**config.mk**
```make
export PLATFORM = ihp-sg13g2
export DESIGN_NAME = dmem_bank_arbiter
export DESIGN_NICKNAME = d
export VERILOG_FILES = /design/src/rtl/dmem_bank_arbiter.sv
export SDC_FILE = /design/constraint.sdc
export NUM_CORES = 1
export LEC_CHECK = 0
export BUFFER_PORTS_ARGS = -buffer_cell sg13g2_buf_2
export CELL_PAD_IN_SITES_DETAIL_PLACEMENT = 0
export CELL_PAD_IN_SITES_GLOBAL_PLACEMENT = 1
export CORE_UTILIZATION = 44
export DETAILED_ROUTE_END_ITERATION = 6
export PLACE_DENSITY_LB_ADDON = 0.15
export RECOVER_POWER = 25
export REMOVE_ABC_BUFFERS = 1
export SYNTH_ARGS = -nofsm -noshare
export SYNTH_HDL_FRONTEND = slang
export SYNTH_SLANG_ARGS = --single-unit
```
**constraint.sdc**
```tcl
create_clock -name clock -period 3.37 [get_ports clock]
set_input_delay 0.1685 -clock clock [delete_from_list [all_inputs] [get_ports clock]]
set_output_delay 0.1685 -clock clock [all_outputs]
set_load 0.01 [all_outputs]
```
**src/rtl/dmem_bank_arbiter.sv**
```systemverilog
// Round-robin arbiter for one shared single-port data-memory bank.
// It grants a whole strided burst to one requester and tags load returns to that owner.
module dmem_bank_arbiter #(
   parameter int NUM_REQ = 3,
   parameter int ADDR_W  = 10,
   parameter int LEN_W   = 8,
   parameter int RD_LAT  = 2
) (
   input  logic                      clock,
   input  logic                      reset,
   input  logic [NUM_REQ-1:0]        I_Req,
   input  logic [NUM_REQ-1:0]        I_St,
   input  logic [NUM_REQ*ADDR_W-1:0] I_Base,
   input  logic [NUM_REQ*LEN_W-1:0]  I_Len,
   input  logic [NUM_REQ*ADDR_W-1:0] I_Stride,
   input  logic                      I_Stall,
   output logic [NUM_REQ-1:0]        O_Grant,
   output logic                      O_Mem_En,
   output logic                      O_Mem_We,
   output logic [ADDR_W-1:0]         O_Mem_Addr,
   output logic [NUM_REQ-1:0]        O_Ld_Valid,
   output logic [NUM_REQ-1:0]        O_Done,
   output logic                      O_Busy
);

   localparam int IDX_W = (NUM_REQ > 1) ? $clog2(NUM_REQ) : 1;
   localparam int CNT_W = $clog2(RD_LAT + 1);
   localparam logic [IDX_W:0] NREQ_W = (IDX_W + 1)'(NUM_REQ);

   typedef enum logic [1:0] {
      ST_IDLE,
      ST_BURST,
      ST_DRAIN,
      ST_DONE
   } state_t;

   state_t             state_reg,  state_next;
   logic [IDX_W-1:0]   owner_reg,  owner_next;
   logic [IDX_W-1:0]   rr_ptr_reg, rr_ptr_next;
   logic               st_reg,     st_next;
   logic [ADDR_W-1:0]  addr_reg,   addr_next;
   logic [ADDR_W-1:0]  stride_reg, stride_next;
   logic [LEN_W-1:0]   rem_reg,    rem_next;
   logic [CNT_W-1:0]   drain_reg,  drain_next;
   logic [RD_LAT-1:0]  ld_pipe_reg, ld_pipe_next;

   logic [ADDR_W-1:0]  base_arr   [NUM_REQ];
   logic [ADDR_W-1:0]  stride_arr [NUM_REQ];
   logic [LEN_W-1:0]   len_arr    [NUM_REQ];

   logic               pick_valid;
   logic [IDX_W-1:0]   pick_idx;
   logic [IDX_W:0]     cand;
   logic [NUM_REQ-1:0] owner_onehot;
   logic               mem_en;
   logic               mem_we;

   genvar gi;
   generate
      for (gi = 0; gi < NUM_REQ; gi++) begin : g_unpack
         assign base_arr[gi]   = I_Base[gi*ADDR_W +: ADDR_W];
         assign stride_arr[gi] = I_Stride[gi*ADDR_W +: ADDR_W];
         assign len_arr[gi]    = I_Len[gi*LEN_W +: LEN_W];
      end
   endgenerate

   // First requester strictly after rr_ptr, wrapping modulo NUM_REQ.
   always_comb begin
      pick_valid = 1'b0;
      pick_idx   = '0;
      cand       = '0;
      for (int k = 1; k <= NUM_REQ; k++) begin
         cand = {1'b0, rr_ptr_reg} + (IDX_W + 1)'(k);
         if (cand >= NREQ_W) begin
            cand = cand - NREQ_W;
         end
         if (!pick_valid && I_Req[cand[IDX_W-1:0]]) begin
            pick_valid = 1'b1;
            pick_idx   = cand[IDX_W-1:0];
         end
      end
   end

   assign owner_onehot = NUM_REQ'(1) << owner_reg;

   always_comb begin
      state_next  = state_reg;
      owner_next  = owner_reg;
      rr_ptr_next = rr_ptr_reg;
      st_next     = st_reg;
      addr_next   = addr_reg;
      stride_next = stride_reg;
      rem_next    = rem_reg;
      drain_next  = drain_reg;
      mem_en      = 1'b0;
      mem_we      = 1'b0;
      O_Grant     = '0;
      O_Done      = '0;
      O_Mem_Addr  = '0;

      case (state_reg)
         ST_IDLE: begin
            if (pick_valid) begin
               owner_next  = pick_idx;
               st_next     = I_St[pick_idx];
               addr_next   = base_arr[pick_idx];
               stride_next = stride_arr[pick_idx];
               rem_next    = len_arr[pick_idx];
               state_next  = ST_BURST;
            end
         end

         ST_BURST: begin
            O_Grant = owner_onehot;
            if (rem_reg == '0) begin
               state_next = ST_DONE;
            end else begin
               O_Mem_Addr = addr_reg;
               if (!I_Stall) begin
                  mem_en    = 1'b1;
                  mem_we    = st_reg;
                  addr_next = addr_reg + stride_reg;
                  rem_next  = rem_reg - 1'b1;
                  if (rem_reg == LEN_W'(1)) begin
                     state_next = st_reg ? ST_DONE : ST_DRAIN;
                     drain_next = CNT_W'(RD_LAT - 1);
                  end
               end
            end
         end

         // Hold ownership until the last load word has come back.
         ST_DRAIN: begin
            O_Grant = owner_onehot;
            if (drain_reg == '0) begin
               state_next = ST_DONE;
            end else begin
               drain_next = drain_reg - 1'b1;
            end
         end

         ST_DONE: begin
            O_Grant     = owner_onehot;
            O_Done      = owner_onehot;
            rr_ptr_next = owner_reg;
            state_next  = ST_IDLE;
         end

         default: begin
            state_next = ST_IDLE;
         end
      endcase
   end

   assign O_Mem_En = mem_en;
   assign O_Mem_We = mem_we;
   assign O_Busy   = (state_reg != ST_IDLE);

   // Read-valid delay line: bit RD_LAT-1 marks a load word arriving this cycle.
   assign ld_pipe_next[0] = mem_en & ~mem_we;
   generate
      for (gi = 1; gi < RD_LAT; gi++) begin : g_ld_pipe
         assign ld_pipe_next[gi] = ld_pipe_reg[gi-1];
      end
   endgenerate

   assign O_Ld_Valid = ld_pipe_reg[RD_LAT-1] ? owner_onehot : '0;

   always_ff @(posedge clock) begin
      if (reset) begin
         state_reg   <= ST_IDLE;
         owner_reg   <= '0;
         rr_ptr_reg  <= IDX_W'(NUM_REQ - 1);
         st_reg      <= 1'b0;
         addr_reg    <= '0;
         stride_reg  <= '0;
         rem_reg     <= '0;
         drain_reg   <= '0;
         ld_pipe_reg <= '0;
      end else begin
         state_reg   <= state_next;
         owner_reg   <= owner_next;
         rr_ptr_reg  <= rr_ptr_next;
         st_reg      <= st_next;
         addr_reg    <= addr_next;
         stride_reg  <= stride_next;
         rem_reg     <= rem_next;
         drain_reg   <= drain_next;
         ld_pipe_reg <= ld_pipe_next;
      end
   end

endmodule

```
==> impl_metrics.csv <==
group,metric,value,unit
clock_network,cts_made_buffers,9,
status,run_status,"complete, no violations",
yosys,synth_top_cell_by_area,"dfrbpq_1",
global_routing,grt_max_degree,9,
global_routing,grt_pass1_vias,3668,
yosys,synth-compound-area-share,17.35,%
yosys,ys_top_cells_by_count,"nor2_1 (74), a21oi_1 (41), nand2_1 (41)",
setup_path,worst_path_max_delay_cell,"a21oi_1",
floorplan,dieArea,0.02329,mm^2
pwr,vdd_ir_drop_max,3.039,mV
clock_network,cts_setup_buffers,0,
finish,nets,700,
setup_path,cp_slowest_stage_delay,0.39,ns
timing,max_freq,515.0,MHz
yosys,ys.warnings.count,1,
pwr,total_power,1461,uW
timing,hold_viol_final,0,
setup_path,arrival,2.06,ns
yosys,synth-simple-area-share,29.70,%
yosys,synth_cell_types,35,
finish,utilization,54.51,%
pwr,p_leak,0.3997,uW
pwr,swShare,29.60,%
route,ant_nets,0,
yosys,syn_area_per_cell,13.52,um^2
route,wire_per_inst,25.44,um
timing,tightest_slew,0.6412,ns
setup_path,crit_path_cell_trace,"nor4_1, a21oi_1, a22oi_1, buf_1, buf_1, o21ai_1, o21ai_1, and2_1",
clock_network,clkTransAtPathRegs,0.04,ns
floorplan,num_io_pins,115,
finish,area_growth_syn_to_layout,18.96,%
floorplan,initial_core_util,45.82,%
finish,stdcell_count,606,
floorplan,core.rowCount,30,
yosys,post_synth_mux_area_share,9.124,%
timing,slew_viol_final,0,
global_routing,antenna_found_initial,0,
pwr,clockPowerShare,14.5,%
route,drc,0,
setup_path,critPathTopFamily,"compound AO/OA/AOI/OAI gates",
floorplan,coreArea,0.01328,mm^2
pwr,power_frac_comb,32.6,%
setup_path,crit_fanout,8,
clock_network,cts_root_buf,"buf_4",
yosys,ys_seq_elements,39,
finish,final_design_area_no_fill,0.007239,mm^2
run,max-cap-violations,0,
floorplan,die_width,152.6,um
floorplan,tap_cells,0,
yosys,synthCells,450,
finish,layout-drive-gt1-share,20.79,%
global_routing,grt_pass1_wl,23770,um
clock_network,cts_tree,"built",
yosys,synth_xor_area_share,2.385,%
clock_network,numClockSinks,39,
setup_path,cp_num_buf_inv,2,
placed_design,hpwlAfterDp,12720,um
yosys,synth_comb_area_leader,"simple AND/OR/NAND/NOR gates",
pwr,seq_power_share,52.9,%
placed_design,io_buffer_count,114,
timing,setup_tns,0,ns
global_routing,grt_use_total,8.974,%
clock_network,insertion_delay,0.23,ns
floorplan,die_h,152.6,um
timing,fin_skew,0.005891,ns
timing,min_period,1.942,ns
pwr,intPower,1028,uW
timing,slew_headroom,74.43,%
timing,drv_fanout,0,
yosys,syn-cell-area,0.006085,mm^2
route,routed_wl,15420,um
yosys,ys_seq_area_share,31.40,%
pwr,switchingPower,432.4,uW
route,via_per_inst,5.833,
clock_network,cts_resized,0,
yosys,synth_top_area_share,31.40,%
setup_path,crit_required,3.49,ns
yosys,synth.most_common_cell,"nor2_1",
yosys,synth_ff_type,"dfrbpq_1",
timing,period_share,57.62,%
route,firstDrtPassIters,4,
setup_path,critPathKind,"reg -> reg",
timing,setup_viol,0,
pwr,p_per_area,201.8,mW/mm^2
setup_path,cp-end-kind,"register",
clock_network,htreeDepth,3,
yosys,synth_area_leaders,"dfrbpq_1 (31%), nor2_1 (8.8%), mux2_1 (7.2%)",
clock_network,cts_hold_buf,0,
global_routing,grt-ovfl-total,0,
placed_design,dpl_cell_area,0.007136,mm^2
placed_design,place.gp.congestion,0.5740,
route,first_iter_violations,198,
clock_network,clockBufferDepth,2,
finish,antenna-diode-count,0,
min_path,worstHoldPathType,"in -> reg",
route,num_vias,3535,
timing,grt_setup_unrepaired,"no",
placed_design,dpl.cell_count,596,
setup_path,cp-start-kind,"register",
stage by stage:
step	setup slack (ns)	hold WS, ns
finish	1.428	0.1419
global route	1.239	0.1334
CTS	1.442	0.08924
detailed placement	1.420	0.2566
global placement	1.456	0.2535
floorplan	1.475	0.2212
placed cells by master, fill, tap and decap left out, types with 6 or more instances in the layout:
master	n
inv_1	23
buf_2	107
nand2b_1	8
mux2_2	6
dfrbpq_1	39
nor3_1	10
buf_4	9
a221oi_1	8
o21ai_1	33
tiehi	39
a21oi_1	42
a22oi_1	14
buf_1	38
nor4_1	7
mux2_1	24
and2_1	22
nor2_1	75
nand2_1	41
nand3_1	10
or4_1	12
a21o_1	8
final timing paths:
path              depth (start not counted)              to  slack, ns      startpoint
hold / removal                            2   stride_reg[0]       0.14           reset
hold reg to reg                           1  ld_pipe_reg[1]       0.27  ld_pipe_reg[0]
setup / recovery                          8      rem_reg[1]       1.43      rem_reg[2]
setup reg to reg                          8      rem_reg[1]       1.43      rem_reg[2]
worst register-to-register path, delay by kind of cell, from the launching register on:
family,cells,stage delay [ns]
simple gates,2,0.45
buf+inv,2,0.41
flops,1,0.21
compound gates,4,0.76
cell families after synthesis:
| family | count (synthesis) |
|---|---|
| mux | 30 |
| simple gates | 206 |
| flops | 39 |
| other cells | 1 |
| compound gates | 105 |
| xor+xnor | 10 |
| buf+inv | 59 |
area by class of cell:
cell class,instances,area [um^2]
clock inverter,1,5.443
timing repair buffer,145,1246
inverter,22,119.8
fill,825,6042
sequential,39,1911
multi-input combinational,351,3544
tie,39,283.0
clock buffer,9,130.6
per-layer routing:
layer / GRT usage (%) / wire [um] / share of wire, % / up-vias
Metal1: - / - / - / 1847
Metal4: 0.3532 / 585 / 3.8 / 0
Metal5: 0 / 0 / 0 / -
Metal3: 14.51 / 7074 / 46 / 89
Metal2: 21.96 / 7758 / 50 / 1599
power groups by stage:
stage	registers, uW	logic (uW)	clock network (uW)
global placement	780	467	0
finish	773	476	211
floorplan	773	308	0
CTS	774	479	216
detailed placement	782	478	0
global route	782	531	233
Power figures use the tool's default switching activity.
